## src/rtl/esm_pkg.sv

```systemverilog
// rtl/esm_pkg.sv - shared types and sizing helpers for the ESM dependency core
// Contents: slot_state_e slot lifecycle, BS default buffer depth, iw_of/cw_of width helpers.
package esm_pkg;

    localparam int BS = 16;

    typedef enum logic [1:0] {
        FREE    = 2'd0,
        WAITING = 2'd1,
        ISSUED  = 2'd2
    } slot_state_e;

    // Index width for n slots; n is a power of two >= 2.
    function automatic int iw_of(input int n);
        return $clog2(n);
    endfunction

    // Occupancy count width: must represent 0..n inclusive.
    function automatic int cw_of(input int n);
        return $clog2(n) + 1;
    endfunction

endpackage

```

## src/rtl/esm_rr_picker.sv

```systemverilog
// rtl/esm_rr_picker.sv - round-robin find-first starting at a rotating pointer
// Ports: req_i request vector, ptr_i scan start, found_o any request set,
//        index_o first set request at or after ptr_i (wrapping), 0 when none.
module esm_rr_picker
    import esm_pkg::*;
#(
    parameter  int bs = BS,
    localparam int IW = iw_of(bs)
) (
    input  logic [bs-1:0] req_i,
    input  logic [IW-1:0] ptr_i,
    output logic          found_o,
    output logic [IW-1:0] index_o
);

    logic [IW-1:0] idx;

    // bs is a power of two, so IW-bit addition wraps modulo bs for free.
    always_comb begin
        found_o = 1'b0;
        index_o = '0;
        idx     = '0;
        for (int k = 0; k < bs; k++) begin
            idx = ptr_i + IW'(k);
            if (!found_o && req_i[idx]) begin
                found_o = 1'b1;
                index_o = idx;
            end
        end
    end

endmodule

```

## src/rtl/esm_issue_scheduler.sv

```systemverilog
// rtl/esm_issue_scheduler.sv - slot allocator and round-robin issue scheduler
// Ports: alloc_valid/alloc_ready/alloc_index grant the lowest FREE slot to dispatch;
//        ready_index per-slot dependency-clear flags; issue_valid/issue_ready/issue_index
//        registered offer to execution; complete_valid/complete_index free ISSUED slots;
//        occupied, busy_count, err_sticky status.
module esm_issue_scheduler
    import esm_pkg::*;
#(
    parameter  int bs = BS,
    localparam int IW = iw_of(bs),
    localparam int CW = cw_of(bs)
) (
    input  logic          clk,
    input  logic          rst,
    input  logic          alloc_valid,
    output logic          alloc_ready,
    output logic [IW-1:0] alloc_index,
    input  logic [bs-1:0] ready_index,
    output logic          issue_valid,
    output logic [IW-1:0] issue_index,
    input  logic          issue_ready,
    input  logic          complete_valid,
    input  logic [IW-1:0] complete_index,
    output logic [bs-1:0] occupied,
    output logic [CW-1:0] busy_count,
    output logic          err_sticky
);

    slot_state_e   state_q [bs];
    slot_state_e   state_d [bs];
    logic          issue_valid_q, issue_valid_d;
    logic [IW-1:0] issue_index_q, issue_index_d;
    logic [IW-1:0] rr_ptr_q, rr_ptr_d;
    logic [CW-1:0] busy_count_q, busy_count_d;
    logic          err_q, err_d;

    logic [bs-1:0] free_vec;
    logic [bs-1:0] eligible;
    logic [IW-1:0] pick_ptr;
    logic          pick_found;
    logic [IW-1:0] pick_index;
    logic          alloc_fire;
    logic          issue_fire;
    logic          complete_legal;

    // Lowest-index free slot; scanning downward lets the lowest hit win.
    always_comb begin
        alloc_index = '0;
        for (int i = bs - 1; i >= 0; i--) begin
            if (state_q[i] == FREE) begin
                alloc_index = IW'(i);
            end
        end
    end

    always_comb begin
        free_vec = '0;
        eligible = '0;
        occupied = '0;
        for (int i = 0; i < bs; i++) begin
            free_vec[i] = (state_q[i] == FREE);
            occupied[i] = (state_q[i] != FREE);
            // The slot currently on offer stays WAITING until accepted; exclude it
            // so it cannot be picked a second time.
            eligible[i] = (state_q[i] == WAITING) && ready_index[i] &&
                          !(issue_valid_q && (issue_index_q == IW'(i)));
        end
    end

    assign alloc_ready    = |free_vec;
    assign alloc_fire     = alloc_valid && alloc_ready;
    assign issue_fire     = issue_valid_q && issue_ready;
    // A completion for a slot being accepted this same cycle sees it still WAITING,
    // so it falls out as illegal here without a special case.
    assign complete_legal = complete_valid && (state_q[complete_index] == ISSUED);

    // On an accept the next pick must already start after the accepted slot, so the
    // picker sees the advanced pointer rather than the registered one.
    assign pick_ptr = issue_fire ? issue_index_q + IW'(1) : rr_ptr_q;

    esm_rr_picker #(.bs(bs)) u_picker (
        .req_i   (eligible),
        .ptr_i   (pick_ptr),
        .found_o (pick_found),
        .index_o (pick_index)
    );

    // Alloc, issue and legal complete always target slots in different states,
    // so the three writes never collide.
    always_comb begin
        state_d = state_q;
        if (alloc_fire) begin
            state_d[alloc_index] = WAITING;
        end
        if (issue_fire) begin
            state_d[issue_index_q] = ISSUED;
        end
        if (complete_legal) begin
            state_d[complete_index] = FREE;
        end
    end

    always_comb begin
        issue_valid_d = issue_valid_q;
        issue_index_d = issue_index_q;
        rr_ptr_d      = rr_ptr_q;
        if (!issue_valid_q || issue_ready) begin
            issue_valid_d = pick_found;
            issue_index_d = pick_index;
        end
        if (issue_fire) begin
            rr_ptr_d = issue_index_q + IW'(1);
        end
    end

    assign busy_count_d = busy_count_q + CW'(alloc_fire) - CW'(complete_legal);
    assign err_d        = err_q || (complete_valid && !complete_legal);

    always_ff @(posedge clk) begin
        if (rst) begin
            for (int i = 0; i < bs; i++) begin
                state_q[i] <= FREE;
            end
            issue_valid_q <= 1'b0;
            issue_index_q <= '0;
            rr_ptr_q      <= '0;
            busy_count_q  <= '0;
            err_q         <= 1'b0;
        end else begin
            state_q       <= state_d;
            issue_valid_q <= issue_valid_d;
            issue_index_q <= issue_index_d;
            rr_ptr_q      <= rr_ptr_d;
            busy_count_q  <= busy_count_d;
            err_q         <= err_d;
        end
    end

    assign issue_valid = issue_valid_q;
    assign issue_index = issue_index_q;
    assign busy_count  = busy_count_q;
    assign err_sticky  = err_q;

endmodule

```

## config.mk

```make
export PLATFORM = ihp-sg13g2
export DESIGN_NAME = esm_issue_scheduler
export DESIGN_NICKNAME = d
export VERILOG_FILES = /design/src/rtl/esm_pkg.sv /design/src/rtl/esm_rr_picker.sv /design/src/rtl/esm_issue_scheduler.sv
export SDC_FILE = /design/constraint.sdc
export NUM_CORES = 1
export LEC_CHECK = 0
export BUFFER_PORTS_ARGS = -buffer_cell sg13g2_buf_4
export CAP_MARGIN = 20
export CORE_UTILIZATION = 40
export DETAILED_ROUTE_END_ITERATION = 10
export GPL_TIMING_DRIVEN = 0
export PLACE_DENSITY_LB_ADDON = 0.12
export REMOVE_ABC_BUFFERS = 1
export SLEW_MARGIN = 10
export SYNTH_ARGS = -nofsm -noshare
export SYNTH_HDL_FRONTEND = slang
export SYNTH_SLANG_ARGS = --single-unit
```

## constraint.sdc

```tcl
create_clock -name clk -period 5.8 [get_ports clk]
set_input_delay 0.87 -clock clk [delete_from_list [all_inputs] [get_ports clk]]
set_output_delay 0.87 -clock clk [all_outputs]
set_load 0.005 [all_outputs]
```

## ihp-sg13g2_excerpts/config.mk

```make
# From ihp-sg13g2/config.mk (excerpt)
# A value set with ?= is a default, which the design's own settings replace.
export DONT_USE_CELLS += \
sg13g2_lgcp_1 \
sg13g2_sighold \
sg13g2_slgcp_1 \
sg13g2_dfrbp_2
export IO_PLACER_V ?= Metal2
export IO_PLACER_H ?= Metal3
export CORE_MARGIN ?= 17.5
export PLACE_DENSITY ?= 0.65
export MIN_ROUTING_LAYER    ?= Metal2
export MAX_ROUTING_LAYER    ?= Metal5
```

## ihp-sg13g2_excerpts/tech.lef

```lef
# From ihp-sg13g2/lef/sg13g2_tech.lef (excerpt)
LAYER Metal2
  TYPE ROUTING ;
  DIRECTION VERTICAL ;
  PITCH 0.48 ;
  WIDTH 0.20 ;
END Metal2
LAYER Metal3
  TYPE ROUTING ;
  DIRECTION HORIZONTAL ;
  PITCH 0.42 ;
  WIDTH 0.20 ;
END Metal3
LAYER Metal4
  TYPE ROUTING ;
  DIRECTION VERTICAL ;
  PITCH 0.48 ;
  WIDTH 0.20 ;
END Metal4
LAYER Metal5
  TYPE ROUTING ;
  DIRECTION HORIZONTAL ;
  PITCH 0.42 ;
  WIDTH 0.20 ;
END Metal5
# From ihp-sg13g2/lef/sg13g2_stdcell.lef (excerpt)
SITE CoreSite
  CLASS CORE ;
  SIZE 0.48 BY 3.78 ;
END CoreSite
```

## ihp-sg13g2_excerpts/setRC.tcl

```tcl
# From ihp-sg13g2/setRC.tcl (excerpt)
# Resistance in kohm and capacitance in pF, per um of wire. Final timing uses extracted values instead.
set_layer_rc -layer Metal2 -resistance 2.53519E-03 -capacitance 1.69121E-04
set_layer_rc -layer Metal3 -resistance 1.54329E-03 -capacitance 1.82832E-04
set_layer_rc -layer Metal4 -resistance 6.31424E-04 -capacitance 1.66454E-04
set_layer_rc -layer Metal5 -resistance 6.84051E-04 -capacitance 8.57431E-05
set_wire_rc -signal -resistance 2.07259E-03 -capacitance 1.73072E-04
set_wire_rc -clock -resistance 2.48603E-03 -capacitance 1.44812E-04
```

## ihp-sg13g2_excerpts/cells.lib

```liberty
/* An excerpt, not the whole library; the values are those that the flow read. It holds, for a
   selection of cell families, the type with the most instances after synthesis of run 1. Some cells
   of the worst setup path after synthesis of run 1 are included. Some of that path's arcs have
   their delay table, with only the index points near the path's slews and loads. Of an arc's
   conditions, only those that set its delay on the path are kept. Other cells, attributes and
   tables are omitted. */
/* ihp-sg13g2/lib/sg13g2_stdcell_typ_1p20V_25C.lib */
library (sg13g2_stdcell_typ_1p20V_25C) {
  delay_model : table_lookup;
  capacitive_load_unit (1,pf);
  leakage_power_unit : "1pW";
  time_unit : "1ns";
  voltage_unit : "1V";
  nom_temperature : 25;
  nom_voltage : 1.2;
  operating_conditions (sg13g2_stdcell_typ_1p20V_25C) {
    process : 1;
    temperature : 25;
    voltage : 1.2;
  }
  lu_table_template (TIMING_DELAY_7x7ds1) {
    variable_1 : input_net_transition;
    variable_2 : total_output_net_capacitance;
  }
  cell (sg13g2_a21oi_1) {
    area : 9.072;
    cell_leakage_power : 114.477;
    pin (Y) {
      direction : "output";
      function : "!((A1*A2)+B1)";
    }
    pin (A1) {
      direction : "input";
      capacitance : 0.00301392;
    }
    pin (A2) {
      direction : "input";
      capacitance : 0.00304949;
    }
    pin (B1) {
      direction : "input";
      capacitance : 0.00287829;
    }
  }
  cell (sg13g2_a221oi_1) {
    area : 14.5152;
    pin (Y) {
      direction : "output";
      function : "!((A1*A2)+(B1*B2)+C1)";
      timing () {
        related_pin : "A1";
        timing_sense : negative_unate;
        timing_type : combinational;
        when : "(A2 * B1 * !B2 * !C1)";
        cell_rise (TIMING_DELAY_7x7ds1) {
          index_1 ("0.0186, 0.0966, 0.174, 0.3294");
          index_2 ("0.001, 0.0234");
          values ( \
            "0.10679, 0.30735", \
            "0.135137, 0.3378", \
            "0.154811, 0.360753", \
            "0.183059, 0.401952" \
          );
        }
      }
    }
    pin (A1) {
      direction : "input";
      capacitance : 0.00296655;
    }
    pin (A2) {
      direction : "input";
      capacitance : 0.00300247;
    }
    pin (B1) {
      direction : "input";
      capacitance : 0.00292453;
    }
    pin (B2) {
      direction : "input";
      capacitance : 0.00302059;
    }
    pin (C1) {
      direction : "input";
      capacitance : 0.0028559;
    }
  }
  cell (sg13g2_and2_1) {
    area : 9.072;
    pin (X) {
      direction : "output";
      function : "(A*B)";
      timing () {
        related_pin : "B";
        timing_sense : positive_unate;
        timing_type : combinational;
        cell_rise (TIMING_DELAY_7x7ds1) {
          index_1 ("0.0186, 0.0966, 0.174");
          index_2 ("0.001, 0.0234");
          values ( \
            "0.0708644, 0.139707", \
            "0.101782, 0.171414", \
            "0.12286, 0.19369" \
          );
        }
      }
    }
    pin (A) {
      direction : "input";
      capacitance : 0.00254256;
    }
    pin (B) {
      direction : "input";
      capacitance : 0.00253612;
    }
  }
  cell (sg13g2_buf_2) {
    area : 9.072;
    pin (X) {
      direction : "output";
      function : "A";
      timing () {
        related_pin : "A";
        timing_sense : positive_unate;
        timing_type : combinational;
        cell_fall (TIMING_DELAY_7x7ds1) {
          index_1 ("0.0186, 0.0966");
          index_2 ("0.001, 0.0468");
          values ( \
            "0.0610477, 0.122568", \
            "0.0973287, 0.160149" \
          );
        }
      }
    }
    pin (A) {
      direction : "input";
      capacitance : 0.00261926;
    }
  }
  cell (sg13g2_dfrbpq_1) {
    area : 48.9888;
    cell_leakage_power : 510.516;
    pin (Q) {
      direction : "output";
      function : "IQ";
    }
    pin (CLK) {
      direction : "input";
      capacitance : 0.00276968;
    }
    pin (D) {
      direction : "input";
      capacitance : 0.00141962;
    }
    pin (RESET_B) {
      direction : "input";
      capacitance : 0.00508666;
    }
    ff (IQ,IQN) {
      clear : "RESET_B'";
      clocked_on : "CLK";
      next_state : "D";
    }
  }
  cell (sg13g2_inv_1) {
    area : 5.4432;
    cell_leakage_power : 63.0032;
    pin (Y) {
      direction : "output";
      function : "!(A)";
    }
    pin (A) {
      direction : "input";
      capacitance : 0.00286745;
    }
  }
  cell (sg13g2_mux2_2) {
    area : 19.9584;
    pin (X) {
      direction : "output";
      function : "(!S*A0)+(S*A1)";
      timing () {
        related_pin : "S";
        timing_sense : negative_unate;
        timing_type : combinational;
        when : "(A0 * !A1)";
        cell_rise (TIMING_DELAY_7x7ds1) {
          index_1 ("0.0186, 0.0966");
          index_2 ("0.001, 0.0468");
          values ( \
            "0.127595, 0.205286", \
            "0.161034, 0.238787" \
          );
        }
      }
    }
    pin (A0) {
      direction : "input";
      capacitance : 0.00277208;
    }
    pin (A1) {
      direction : "input";
      capacitance : 0.00287527;
    }
    pin (S) {
      direction : "input";
      capacitance : 0.00504218;
    }
  }
  cell (sg13g2_nand2_1) {
    area : 7.2576;
    cell_leakage_power : 81.2456;
    pin (Y) {
      direction : "output";
      function : "!(A*B)";
    }
    pin (A) {
      direction : "input";
      capacitance : 0.00288593;
    }
    pin (B) {
      direction : "input";
      capacitance : 0.00297812;
    }
  }
  cell (sg13g2_nand2_2) {
    area : 10.8864;
    pin (Y) {
      direction : "output";
      function : "!(A*B)";
      timing () {
        related_pin : "B";
        timing_sense : negative_unate;
        timing_type : combinational;
        cell_fall (TIMING_DELAY_7x7ds1) {
          index_1 ("0.0186, 0.0966, 0.174");
          index_2 ("0.001, 0.0468, 0.078");
          values ( \
            "0.0335398, 0.133185, 0.199677", \
            "0.0573555, 0.170153, 0.237361", \
            "0.0707263, 0.201703, 0.271956" \
          );
        }
      }
    }
    pin (A) {
      direction : "input";
      capacitance : 0.00559162;
    }
    pin (B) {
      direction : "input";
      capacitance : 0.00571313;
    }
  }
  cell (sg13g2_nor2_1) {
    area : 7.2576;
    cell_leakage_power : 82.9235;
    pin (Y) {
      direction : "output";
      function : "!(A+B)";
    }
    pin (A) {
      direction : "input";
      capacitance : 0.00304068;
    }
    pin (B) {
      direction : "input";
      capacitance : 0.00291906;
    }
  }
  cell (sg13g2_nor4_2) {
    area : 21.7728;
    pin (Y) {
      direction : "output";
      function : "!(A+B+C+D)";
      timing () {
        related_pin : "B";
        timing_sense : negative_unate;
        timing_type : combinational;
        cell_rise (TIMING_DELAY_7x7ds1) {
          index_1 ("0.0186, 0.0966");
          index_2 ("0.001, 0.0468");
          values ( \
            "0.106402, 0.381209", \
            "0.131772, 0.407908" \
          );
        }
      }
    }
    pin (A) {
      direction : "input";
      capacitance : 0.00575888;
    }
    pin (B) {
      direction : "input";
      capacitance : 0.00571716;
    }
    pin (C) {
      direction : "input";
      capacitance : 0.00567206;
    }
    pin (D) {
      direction : "input";
      capacitance : 0.00553397;
    }
  }
  cell (sg13g2_or2_1) {
    area : 9.072;
    pin (X) {
      direction : "output";
      function : "(A+B)";
      timing () {
        related_pin : "A";
        timing_sense : positive_unate;
        timing_type : combinational;
        cell_rise (TIMING_DELAY_7x7ds1) {
          index_1 ("0.0186, 0.0966, 0.174");
          index_2 ("0.001, 0.0234");
          values ( \
            "0.0563667, 0.122341", \
            "0.0935304, 0.160028", \
            "0.117497, 0.184864" \
          );
        }
      }
    }
    pin (A) {
      direction : "input";
      capacitance : 0.00246875;
    }
    pin (B) {
      direction : "input";
      capacitance : 0.00229712;
    }
  }
}
```

# --- Word level (Yosys, flattened, before mapping) ---
# Cells that the tools add are included.
word_totals:
  elab_cells: 336
  output_inout_bits: 32
  in_bits: 25
  regBits: 47
op_classes:
  eq_ne: 32
  n_reduce_logical: 139
  mux: 93
  magnitude_cmp: 22
  add_sub_neg: 18
  n_bitwise: 11
op_table:
  columns: ["operator", "count"]
  rows:
  - ["2-to-1 mux 4 bit", 33]
  - ["2-to-1 mux 32 bit", 3]
  - ["less-than comparator 4 x 5 -> 1 bit, second input constant", 16]
  - ["logical AND 1 bit", 70]
  - ["binary-select mux 1 bit (select 4 bit)", 16]
  - ["logical NOT 1 bit", 33]
  - ["adder 4 bit, second input constant", 8]
  - ["bitwise AND 16 bit", 2]
  - ["bitwise AND 32 bit", 1]
  - ["equality test 2 x 1 -> 1 bit, second input constant", 16]
  - ["equality test 4 bit, second input constant", 8]
  - ["logical NOT 2 bit", 16]
  - ["2-to-1 mux 1 bit", 32]
  - ["inverter 16 bit", 2]
  - ["inverter 32 bit", 1]
  - ["OR 16 bit", 2]
  - ["nonzero test 2 bit", 16]
  - ["demux 2 bit (select 4 bit)", 3]
  - ["adder 4 x 3 -> 4 bit, second input constant", 4]
  - ["equality test 4 x 3 -> 1 bit, second input constant", 4]
  - ["OR reduction 16 bit", 1]
  - ["greater-or-equal comparator 5 bit, second input constant", 3]
  - ["less-than comparator 5 x 1 -> 1 bit, second input constant", 3]
  - ["inverter 4 -> 5 bit", 3]
  - ["other kinds (11)", 19]

# --- Longest topological paths before layout ---
# Gate-level depths: netlist of run 1.
logic_depth:
  word_depth: 52
  ltp_mapped: 17

# --- Cells and area by module ---
# Synthesis of run 1 repeated with hierarchy kept, for this count alone.
unflattened:
  hier_cells: 705
  area_unflattened_um2: 9978.4
modules_own_cells:
  columns: ["module", "cells_per_inst", "area_each_um2", "instances"]
  rows:
  - ["esm_issue_scheduler", 366, 5462.7, 1]
  - ["esm_rr_picker", 339, 4515.6, 1]

# --- Worst setup path after synthesis of run 1 ---
# OpenSTA, ideal clock, no wires.
synth_path:
  path_type: "input to register"
  startpoint: "input issue_ready"
  endpoint: "register issue_index_q[1], in the netlist issue_index[1]"
  arrival_ns: 2.760
  cell_stages: 17
  setup_slack_ns: 2.925
  path_buffers: 6
  t_required_ns: 5.684
  cell_sequence: "buf_8 > nand2_2 > buf_8 > mux2_2 > buf_8 > mux2_1 > buf_4 > a221oi_1 > or2_1 > buf_2 > and2_1 > nand4_1 > buf_2 > nor4_2 > a221oi_1 > a221oi_1 > or2_1"
synth_via:
  elab_chain_cells: 50
  word_cells_on_any_way: 111
synth_lines:
  columns: ["element", "line", "source"]
  rows:
  - ["from (decl)", "esm_issue_scheduler.sv:21", "input logic issue_ready,"]
  - ["parallel branches: the longest is 50 deep, another holds adder 4 x 1 -> 4 bit", null, null]
  - ["to (signal assigned)", "esm_issue_scheduler.sv:132", "issue_index_q <= issue_index_d;"]
  - ["to (decl)", "esm_issue_scheduler.sv:32", "logic [IW-1:0] issue_index_q, issue_index_d;"]
# Parallel ways; which one is timed is not known. The select of a mux whose other input is x is not followed.
# A chain may end at the register's enable or synchronous reset.

# --- Worst setup path in the final report of run 1 ---
# Same ends and word-level chain as after synthesis.

# --- Cells and area after synthesis of run 1, for the excerpt's cell types ---
synth_cell_usage:
  columns: ["lib_cell", "count", "total_area_um2"]
  rows:
  - ["nor2_1", 84, 609.6]
  - ["nand2_1", 71, 515.3]
  - ["a21oi_1", 64, 580.6]
  - ["inv_1", 52, 283.0]
  - ["dfrbpq_1", 47, 2302.5]
  - ["a221oi_1", 46, 667.7]
  - ["and2_1", 33, 299.4]
  - ["buf_2", 26, 235.9]
  - ["or2_1", 15, 136.1]
  - ["nor4_2", 1, 21.8]
  - ["mux2_2", 1, 20.0]
  - ["nand2_2", 1, 10.9]
  - ["other types (23)", 328, 4411.8]
  - ["total", 769, 10094.5]

# --- Cell delays on the worst setup path before layout of run 1 ---
# OpenSTA, ideal clock, no wires.
synth_launch:
  path_type: "input to register"
  port_arrival_ns: 0.8700
synth_path_arcs:
  columns: ["lib_cell", "pins", "edges", "input_transition_ns", "fanout", "load_cap_pF", "cell_delay_ns", "out_arrival_ns"]
  rows:
  - ["buf_8", "A to X", "rise to rise", 0.0000, 10, 0.0322, 0.0590, 0.9290]
  - ["nand2_2", "B to Y", "rise to fall", 0.0286, 1, 0.0084, 0.0530, 0.9820]
  - ["buf_8", "A to X", "fall to fall", 0.0395, 10, 0.0311, 0.0836, 1.0656]
  - ["mux2_2", "S to X", "fall to rise", 0.0278, 2, 0.0126, 0.1512, 1.2168]
  - ["buf_8", "A to X", "rise to rise", 0.0471, 10, 0.0510, 0.0894, 1.3062]
  - ["mux2_1", "S to X", "rise to fall", 0.0396, 1, 0.0036, 0.1551, 1.4613]
  - ["buf_4", "A to X", "fall to fall", 0.0371, 6, 0.0179, 0.0831, 1.5444]
  - ["a221oi_1", "A1 to Y", "fall to rise", 0.0293, 2, 0.0059, 0.1548, 1.6992]
  - ["or2_1", "A to X", "rise to rise", 0.1444, 1, 0.0027, 0.1133, 1.8125]
  - ["buf_2", "A to X", "rise to rise", 0.0265, 4, 0.0116, 0.0761, 1.8886]
  - ["and2_1", "B to X", "rise to rise", 0.0358, 1, 0.0031, 0.0843, 1.9728]
  - ["nand4_1", "C to Y", "rise to fall", 0.0283, 1, 0.0026, 0.0949, 2.0678]
  - ["buf_2", "A to X", "fall to fall", 0.0710, 5, 0.0177, 0.1082, 2.1760]
  - ["nor4_2", "B to Y", "fall to rise", 0.0412, 5, 0.0143, 0.1939, 2.3698]
  - ["a221oi_1", "A1 to Y", "rise to fall", 0.1862, 2, 0.0059, 0.1413, 2.5111]
  - ["a221oi_1", "A1 to Y", "fall to rise", 0.1102, 1, 0.0025, 0.1518, 2.6629]
  - ["or2_1", "A to X", "rise to rise", 0.1028, 1, 0.0014, 0.0966, 2.7596]
synth_path_end:
  arrival_ns: 2.7596
  t_required_ns: 5.6843
  setup_slack_ns: 2.9248

==> results_dict.tcl, run 1 <==
set metrics [dict create \
    startpoint "issue_ready" \
    vias_per_cell 6.909 \
    synthTopCellsByArea "dfrbpq_1, mux4_1, a221oi_1, mux2_1, nor2_1" \
    synth_area_per_cell_um2 13.13 \
    fin_nets 895 \
    timing.critical_path.slowest_cell_delay_ps 420 \
    run_status "complete, no violations" \
    tightest_slew_ps 575.4 \
    worst_setup_hold_path_clk_slew_ps 30 \
    post-cts-setup-buffers 0 \
    grt_first_pass_wirelength_um 42350 \
    internal-power_mw 1.104 \
    synth-xor-area-share 0.03451 \
    syn_inst 769 \
    rows 41 \
    final_layout_size_suffix_gt1_frac 0.08170 \
    clkPwrFrac 0.107 \
    layout_commonest_cell "nor2_1" \
    power.static_leakage_nw 872.9 \
    grt_use_total 0.09973 \
    slew_viol_final 0 \
    cts_resized 0 \
    place.gp.congestion 0.5049 \
    grt_antenna_before_repair 0 \
    clock_sink_total 47 \
    synth_compound_gate_area_share 0.2018 \
    worstPathRequired_ps 5860 \
    finalHoldViolCount 0 \
    regToRegStartpoint "issue_valid$_SDFFE_PP0P_" \
    holdPathStages 2 \
    p_sw_frac 0.4151 \
    post-synth-top-area-cell "dfrbpq_1" \
    commonest_cells_after_routing_fill_and_taps_aside "nor2_1, nand2_1, a21oi_1, buf_1, buf_4" \
    post-dp-hpwl_um 23380 \
    timing.hold.worst.start "err_sticky$_SDFF_PP0_" \
    cts_hold_repair.buffers 0 \
    antenna-diode-count 0 \
    share_of_synthesized_area_spent_on_multiplexers 0.1424 \
    power.sequential.fraction 0.269 \
    ys_seq_area_frac 0.2281 \
    fin_util 0.4547 \
    wl_cell_um 32.13 \
    r2r_cells 17 \
    initialDrtViolationCount 448 \
    worstHoldPathType "reg2reg" \
    synth.ff_latch_count 47 \
    cp.arrival_ps 4270 \
    synth_comb_area_leader "simple AND/OR/NAND/NOR gates" \
    ys.flop_type "dfrbpq_1" \
    pre_cts_slack_ps 1480 \
    route.antenna.remaining_nets 0 \
    yosysTopAreaCellShare 0.2281 \
    finalSetupViolCount 0 \
    part_of_the_cycle_the_worst_path_needs 0.7258 \
    crit_path_frequent_cell "buf_1" \
    cts_root_buf "buf_8" \
    worst_ir_drop_vdd_mv 5.805 \
    number_of_max_fanout_violations_in_the_final_report 0 \
    vias 6004 \
    drt_pass1_iterations 5 \
    netSwitchingPower_mw 0.7842 \
    crit_path_cell_trace "buf_4 -> buf_1 -> and2_1 -> buf_1 -> buf_1 -> nor2_1 -> a21o_1 -> buf_1 -> buf_1 -> buf_1 -> nor2_1 -> a22oi_1 -> nand3_1 -> nand4_1 -> nor4_2 -> a221oi_1 -> a221oi_1 -> or2_1" \
    fillCellCount 1578 \
    p_per_area_mw_per_mm2 169.2 \
    setup_tns_ps 0 \
    max-slew-margin-rel 0.7705 \
    grt_overflow 0 \
    core_mm2 0.02455 \
    first_global_vias 6039 \
    post_synth_and_or_nand_nor_area_fraction 0.2905 \
    cp_slowest_cell "nand4_1" \
    num_tap_cells 0 \
    total_power_mw 1.889 \
    timing.setup.critical_path_class "in2reg" \
    ctsLongestPathBuffers 2 \
    fp.dieH_um 193.9 \
    insertion_delay_ps 180 \
    pin_count 57 \
    largest_net_degree_at_the_start_of_global_routing 9 \
    number_of_distinct_library_cell_variants_in_the_gate_level_netlist_after_synthesis 35 \
    start_util 0.4112 \
    routed_wl_um 27920 \
    mappedNetlistArea_mm2 0.01010 \
    synthesis.yosys.warnings 1 \
    ctsHtreeMaxLevel 3 \
    combPwrFrac 0.624 \
    startpoint_type "input port" \
    numPortBuffers 56 \
    route.detailed.drc 0 \
    maxCapViolations 0 \
    grt_setup_unrepaired "false" \
    fin_ws_ps 1591 \
    timing.final.crit_period_ps 4209 \
    die_area_mm2 0.03758 \
    numCtsBuffers 9 \
    worst_clock_skew_ps 1.340 \
    critical_path.endpoint_type "flop" \
    critical_path.max_fanout 8 \
    layout-area-overhead-vs-synth_pct 10.57 \
    floorplan.die.width_um 193.9 \
    tritoncts "built" \
    hold-worst-slack_ps 292.1 \
    fmax_mhz 237.6 \
]
==> path summary, 6_finish.rpt <==
check / endpoint / slack, ps
max: issue_index[1]$_SDFFE_PP0P_ / 1590
min: err_sticky$_SDFF_PP0_ / 290
max reg2reg: issue_index[1]$_SDFFE_PP0P_ / 2120
min reg2reg: err_sticky$_SDFF_PP0_ / 290
==> cell type report <==
class	count	area [µm²]	share of cell area
Tie cell	47	341.1	0.03056
Timing Repair Buffer	118	1263	0.1131
Clock inverter	1	5.443	0.0004876
Clock buffer	9	212.3	0.01902
Sequential cell	47	2302	0.2063
Multi-Input combinational cell	595	6755	0.6052
Inverter	52	283.0	0.02536
==> synth_stat cells (15+ instances only) <==
library cell and number:
a21o_1 17, a21oi_1 64, a221oi_1 46, a22oi_1 23, and2_1 33, and3_1 24
buf_1 33, buf_2 26, dfrbpq_1 47, inv_1 52, mux2_1 34, mux4_1 21
nand2_1 71, nor2_1 84, nor3_1 28, o21ai_1 34, or2_1 15, xnor2_1 16
==> metal layers <==
metal   vias to the layer above  wire [µm]  GRT usage
Metal2                     2847      13200     0.2292
Metal1                     2953          -          -
Metal5                        -         10          0
Metal4                        2       1238   0.002016
Metal3                      202      13480     0.1729
==> worst max-delay path: cells and delay by family <==
kind,cells,cell delay (ps)
AOI/OAI and AO/OA,4,690
buffers and inverters,7,1220
and+or+nand+nor,7,1470
==> registers in the layout, indices dropped and copies added, names as in the netlist <==
signal	flops
err_sticky	1
issue_index	4
state_q	32
rr_ptr_q	4
issue_valid	1
busy_count	5
==> kinds of logic after synthesis <==
kind of cell           count (synthesis)
AO/OA/AOI/OAI                        185
buffers and inverters                126
flip-flops                            47
XOR/XNOR                              24
multiplexers                          56
other                                  1
AND/OR/NAND/NOR                      330
==> power by group through the flow <==
stage / Sequential [mW] / Clock, mW / Combinational [mW]
3_3_place_gp: 0.543 / 0 / 1.05
5_1_grt: 0.511 / 0.218 / 1.27
2_1_floorplan: 0.524 / 0 / 0.786
3_5_place_dp: 0.512 / 0 / 1.15
4_1_cts: 0.508 / 0.204 / 1.16
6_report: 0.507 / 0.202 / 1.18
==> per-stage QoR <==
step	instances	instance area, µm²
after CTS	869	11160
after detailed placement	859	10940
final	869	11160
after floorplan	741	9682
after global placement	797	10490
after global routing	869	11160
No activity file was read; power rests on OpenSTA's default activity.
==> run 2: changes to the inputs <==
Clock period 5.8 ns to 3.5 ns, I/O delays scaled along.
==> run 2 against run 1 <==
  * First-iteration DRC count down 2.5%
  * Hold slack better by 0.90 ps
  * Cell count up 1.7%
  * Register-to-register slack worse by 1900 ps
  * Clock skew about the same
  * Global-route usage about the same
  * Critical path type unchanged
  * Largest power group unchanged
  * Highest routed layer unchanged
==> results_dict.tcl, run 2 (synthesis gave the netlist of run 1 again) <==
set metrics [dict create \
    metal3_wirelength_um 13460 \
    clkPwrFrac 0.104 \
    cts_root_buf "buf_8" \
    largest_net_degree_at_the_start_of_global_routing 9 \
    fillCellCount 1567 \
    antenna-diode-count 0 \
    grt_overflow 0 \
    run_status "complete, no violations" \
    cts_hold_repair.buffers 0 \
    setup_tns_ps 0 \
    maxCapViolations 0 \
    combPwrFrac 0.634 \
    rows 41 \
    worst_clock_skew_ps 1.416 \
    power.sequential.fraction 0.261 \
    layout-area-overhead-vs-synth_pct 12.22 \
    worstPathRequired_ps 3560 \
    netSwitchingPower_mw 1.327 \
    timing.final.crit_period_ps 3368 \
    critical_path.endpoint_type "flop" \
    grt_use_total 0.1000 \
    worstHoldPathType "reg2reg" \
    ctsHtreeMaxLevel 3 \
    finalHoldViolCount 0 \
    initialDrtViolationCount 437 \
    timing.setup.critical_path_class "in2reg" \
    layout_commonest_cell "nor2_1" \
    drt_pass1_iterations 4 \
    final_layout_size_suffix_gt1_frac 0.09615 \
    numPortBuffers 56 \
    grt_antenna_before_repair 0 \
    number_of_flip_flops_under_the_largest_register_name 32 \
    post-dp-hpwl_um 23380 \
    routed_wl_um 28020 \
    start_util 0.4112 \
    floorplan.die.width_um 193.9 \
    part_of_the_cycle_the_worst_path_needs 0.9624 \
    num_tap_cells 0 \
    critical_path.max_fanout 8 \
    wl_cell_um 31.70 \
    slew_viol_final 0 \
    max-slew-margin-rel 0.7785 \
    route.top_layer_used "Metal5" \
    vias 6070 \
    finalSetupViolCount 0 \
    startpoint_type "input port" \
    tightest_slew_ps 555.4 \
    grt_setup_unrepaired "false" \
    route.detailed.drc 0 \
    worst_setup_hold_path_clk_slew_ps 30 \
    route.antenna.remaining_nets 0 \
    flip_flop_and_latch_area_mm2 0.002302 \
    fin_nets 910 \
    tritoncts "built" \
    max_flop_register "state_q" \
    pin_count 57 \
    insertion_delay_ps 180 \
    core_mm2 0.02455 \
    vias_per_cell 6.867 \
    ctsLongestPathBuffers 2 \
    first_global_vias 6061 \
    multiInputGateArea_mm2 0.006779 \
    wl_metal2_um 13240 \
    p_per_area_mw_per_mm2 283.8 \
    number_of_max_fanout_violations_in_the_final_report 0 \
    fmax_mhz 296.9 \
    wl_metal4_um 1307 \
    place.gp.congestion 0.5049 \
    p_sw_frac 0.4127 \
    grt_first_pass_wirelength_um 42480 \
    worst_ir_drop_vdd_mv 9.653 \
    internal-power_mw 1.887 \
    die_area_mm2 0.03758 \
    clock_sink_total 47 \
    fp.dieH_um 193.9 \
    commonest_cells_after_routing_fill_and_taps_aside "nor2_1, nand2_1, buf_1, a21oi_1, buf_4" \
    power.static_leakage_nw 865.0 \
    numCtsBuffers 9 \
    cp.arrival_ps 3430 \
    total_power_mw 3.215 \
]
## run 2: through the flow
| step | util | hold slack (ps) | std cells | setup slack, ps | area [µm²] |
|---|---|---|---|---|---|
| floorplan | - | 268.1 | 741 | 710.9 | 9682 |
| global placement | 0.4275 | 279.2 | 797 | -108.1 | 10490 |
| detailed placement | 0.4458 | 285.7 | 859 | -474.7 | 10940 |
| CTS | 0.4569 | 294.2 | 874 | 47.02 | 11220 |
| global route | 0.4615 | 320.4 | 884 | 14.53 | 11330 |
| finish | 0.4615 | 293.0 | 884 | 131.5 | 11330 |
## run 2: path summary, 6_finish.rpt
check / startpoint / endpoint / cells past startpoint / slack, ps
worst min register to register: err_sticky$_SDFF_PP0_ / err_sticky$_SDFF_PP0_ / 2 / 290
worst min-delay path: err_sticky$_SDFF_PP0_ / err_sticky$_SDFF_PP0_ / 2 / 290
worst max register to register: issue_index[1]$_SDFFE_PP0P_ / issue_index[1]$_SDFFE_PP0P_ / 19 / 260
worst max-delay path: issue_ready / issue_index[1]$_SDFFE_PP0P_ / 19 / 130
## run 2: area by class of cell
cell class	count	area share
clock buffer	9	0.01874
clock inverter	1	0.0004805
inverter	52	0.02498
multi-input combinational	595	0.5983
sequential	47	0.2032
tie	47	0.03011
timing repair buffer	133	0.1241
## run 2: worst max-delay path: stages
cell and delay, ps:
buf_4 70, buf_2 120, nand2_2 50, buf_1 130, buf_1 190, mux2_2 240, buf_1 140, buf_2 150
mux2_1 220, nand2_1 190, mux2_1 180, mux4_1 280, nand4_1 90, buf_4 120, buf_1 130, nor2_1 80
a221oi_1 240, a221oi_1 130, or2_1 140
## run 2: timing repair
action                                  4_1_cts  5_1_grt
endpoints found under the setup margin        5        5
cloned                                        0        0
pin swaps                                     1        4
setup buffers                                 5       10
gates resized for setup                       1        8
## run 2: power by group through the flow
stage | registers [mW] | logic (mW) | clock network (mW)
2_1_floorplan | 0.869 | 1.30 | 0
6_report | 0.840 | 2.04 | 0.335
5_1_grt | 0.846 | 2.18 | 0.361
3_5_place_dp | 0.848 | 1.91 | 0
4_1_cts | 0.841 | 1.95 | 0.338
3_3_place_gp | 0.900 | 1.74 | 0
## run 2: metal layers
| layer | GRT usage | vias to the layer above |
|---|---|---|
| Metal5 | 0 | - |
| Metal4 | 0.002490 | 2 |
| Metal3 | 0.1729 | 210 |
| Metal2 | 0.2300 | 2878 |
| Metal1 | - | 2980 |
==> run 3: changes to the inputs <==
Clock period 3.5 ns to 2.95 ns, I/O delays scaled along.
==> run 3 against run 2 <==
  * Via count rose by 1.8%
  * Hold slack barely moved
  * Sequential power is 20% higher
  * Sequential share of layout area shrank 0.45 points
  * Register-to-register slack got worse by 110 ps
  * Critical endpoint unchanged
==> results_dict.tcl, run 3 (synthesis gave the netlist of run 1 again) <==
set metrics [dict create \
    routed_wl_um 28570 \
    tritoncts "built" \
    fp.dieH_um 193.9 \
    timing.hold.worst.start "err_sticky$_SDFF_PP0_" \
    worst_ir_drop_vdd_mv 11.02 \
    regToRegStartpoint "issue_valid$_SDFFE_PP0P_" \
    layout-area-overhead-vs-synth_pct 14.74 \
    grt_use_total 0.1013 \
    post-dp-hpwl_um 23380 \
    max-slew-margin-rel 0.7824 \
    reg2reg_slack_ps 150 \
    maxCapViolations 0 \
    holdPathStages 2 \
    timing.hold.worst_endpoint "err_sticky$_SDFF_PP0_" \
    fin_nets 925 \
    vias 6179 \
    cp.arrival_ps 2920 \
    p_per_area_mw_per_mm2 339.7 \
    worst_setup_hold_path_clk_slew_ps 30 \
    part_of_the_cycle_the_worst_path_needs 0.9703 \
    tightest_slew_ps 545.7 \
    worstPathRequired_ps 3010 \
    num_tap_cells 0 \
    critical_path.endpoint_type "flop" \
    slew_viol_final 0 \
    finalSetupViolCount 0 \
    grt_antenna_before_repair 0 \
    numPortBuffers 56 \
    fillCellCount 1556 \
    largest_net_degree_at_the_start_of_global_routing 9 \
    final_layout_size_suffix_gt1_frac 0.1379 \
    worstHoldPathType "reg2reg" \
    r2r_cells 17 \
    grt_setup_unrepaired "true" \
    max_flop_register "state_q" \
    grt_overflow 0 \
    vias_per_cell 6.873 \
    number_of_max_fanout_violations_in_the_final_report 0 \
    fmax_mhz 349.4 \
    pin_count 57 \
    route.detailed.drc 0 \
    route.antenna.remaining_nets 0 \
    die_area_mm2 0.03758 \
    first_global_vias 6147 \
    cts_root_buf "buf_8" \
    floorplan.die.width_um 193.9 \
    drt_pass1_iterations 4 \
    place.gp.congestion 0.5049 \
    ctsHtreeMaxLevel 3 \
    timing.setup.critical_path_class "in2reg" \
    timing.final.crit_period_ps 2862 \
    layout_commonest_cell "nor2_1" \
    fin_util 0.4718 \
    grt_first_pass_wirelength_um 43020 \
    finalHoldViolCount 0 \
    reg2reg_to "issue_index[1]$_SDFFE_PP0P_" \
    number_of_flip_flops_under_the_largest_register_name 32 \
    commonest_cells_after_routing_fill_and_taps_aside "nor2_1, nand2_1, buf_4, a21oi_1, buf_1" \
    wl_cell_um 31.78 \
    antenna-diode-count 0 \
    initialDrtViolationCount 448 \
    start_util 0.4112 \
    clock_sink_total 47 \
    startpoint_type "input port" \
    ctsLongestPathBuffers 2 \
    run_status "complete, no violations" \
    insertion_delay_ps 180 \
    critical_path.max_fanout 8 \
    rows 41 \
    numCtsBuffers 9 \
    power.static_leakage_nw 852.0 \
    worst_clock_skew_ps 1.671 \
    cts_hold_repair.buffers 0 \
    core_mm2 0.02455 \
    total_power_mw 3.935 \
]
## run 3: cell types whose count changed in the layout (fill, tap and decap cells not counted), moves of 4 or more
cell,change
buf_1,-11
buf_4,+7
buf_2,+19
mux2_2,+4
mux2_1,-4
## run 3: what timing repair did
action | in CTS | in global routing
resized for setup | 29 | 23
setup endpoints to repair | 5 | 5
cloned | 0 | 0
setup buffers | 22 | 11
pin swaps | 15 | 10
## run 3: worst max path at each step
stage                                  end  cells after the start  slack, ps   startpoint
2_1_floorplan  issue_index[1]$_SDFFE_PP0P_                      9        240  issue_ready
3_3_place_gp   issue_index[1]$_SDFFE_PP0P_                     11       -580  issue_ready
3_5_place_dp   issue_index[1]$_SDFFE_PP0P_                     18       -940  issue_ready
4_1_cts        issue_index[1]$_SDFFE_PP0P_                     20          4  issue_ready
5_1_grt        issue_index[1]$_SDFFE_PP0P_                     18        -10  issue_ready
6_report       issue_index[1]$_SDFFE_PP0P_                     18         90  issue_ready
## run 3: cell type report
class	instances	area (µm²)	area share
timing repair buffer	148	1600	0.1382
clock inverter	1	5.443	0.0004699
multi-input combinational	595	6838	0.5904
inverter	52	283.0	0.02444
tie	47	341.1	0.02945
sequential	47	2302	0.1988
clock buffer	9	212.3	0.01833
## run 3: worst max-delay path, cell delays in order
cell      delay, ps
buf_4            80
buf_4           120
nand2_2          70
buf_4           110
mux2_2          170
buf_2           120
buf_4           140
mux2_2          240
nand2_2         100
mux4_1          230
mux2_2          160
nand4_1         150
buf_4           130
buf_1           120
nor3_1          120
a221oi_1        120
a221oi_1        170
or2_1           120
## run 3: through the flow
step           instances  setup WS [ps]  area, µm²  hold slack (ps)  setup TNS (ps)
2_1_floorplan        741          243.4       9682            268.1               0
3_3_place_gp         797         -575.6      10490            279.2           -2394
3_5_place_dp         859         -942.2      10940            285.7           -4228
4_1_cts              891          3.694      11440            294.2               0
5_1_grt              899         -14.10      11580            320.4          -25.81
6_report             899          87.58      11580            293.0               0
## run 3: where the power goes
| group | switching (mW) | internal (mW) |
|---|---|---|
| Sequential | 0.0478 | 0.959 |
| Clock | 0.171 | 0.225 |
| Combinational | 1.40 | 1.13 |
## run 3: per-layer routing
metal   vias to the layer above  track usage  routed length [µm]
Metal1                     3012            -                   -
Metal2                     2933       0.2342               13600
Metal3                      232       0.1751               13620
Metal4                        2     0.001541                1334
Metal5                        -            0                  14
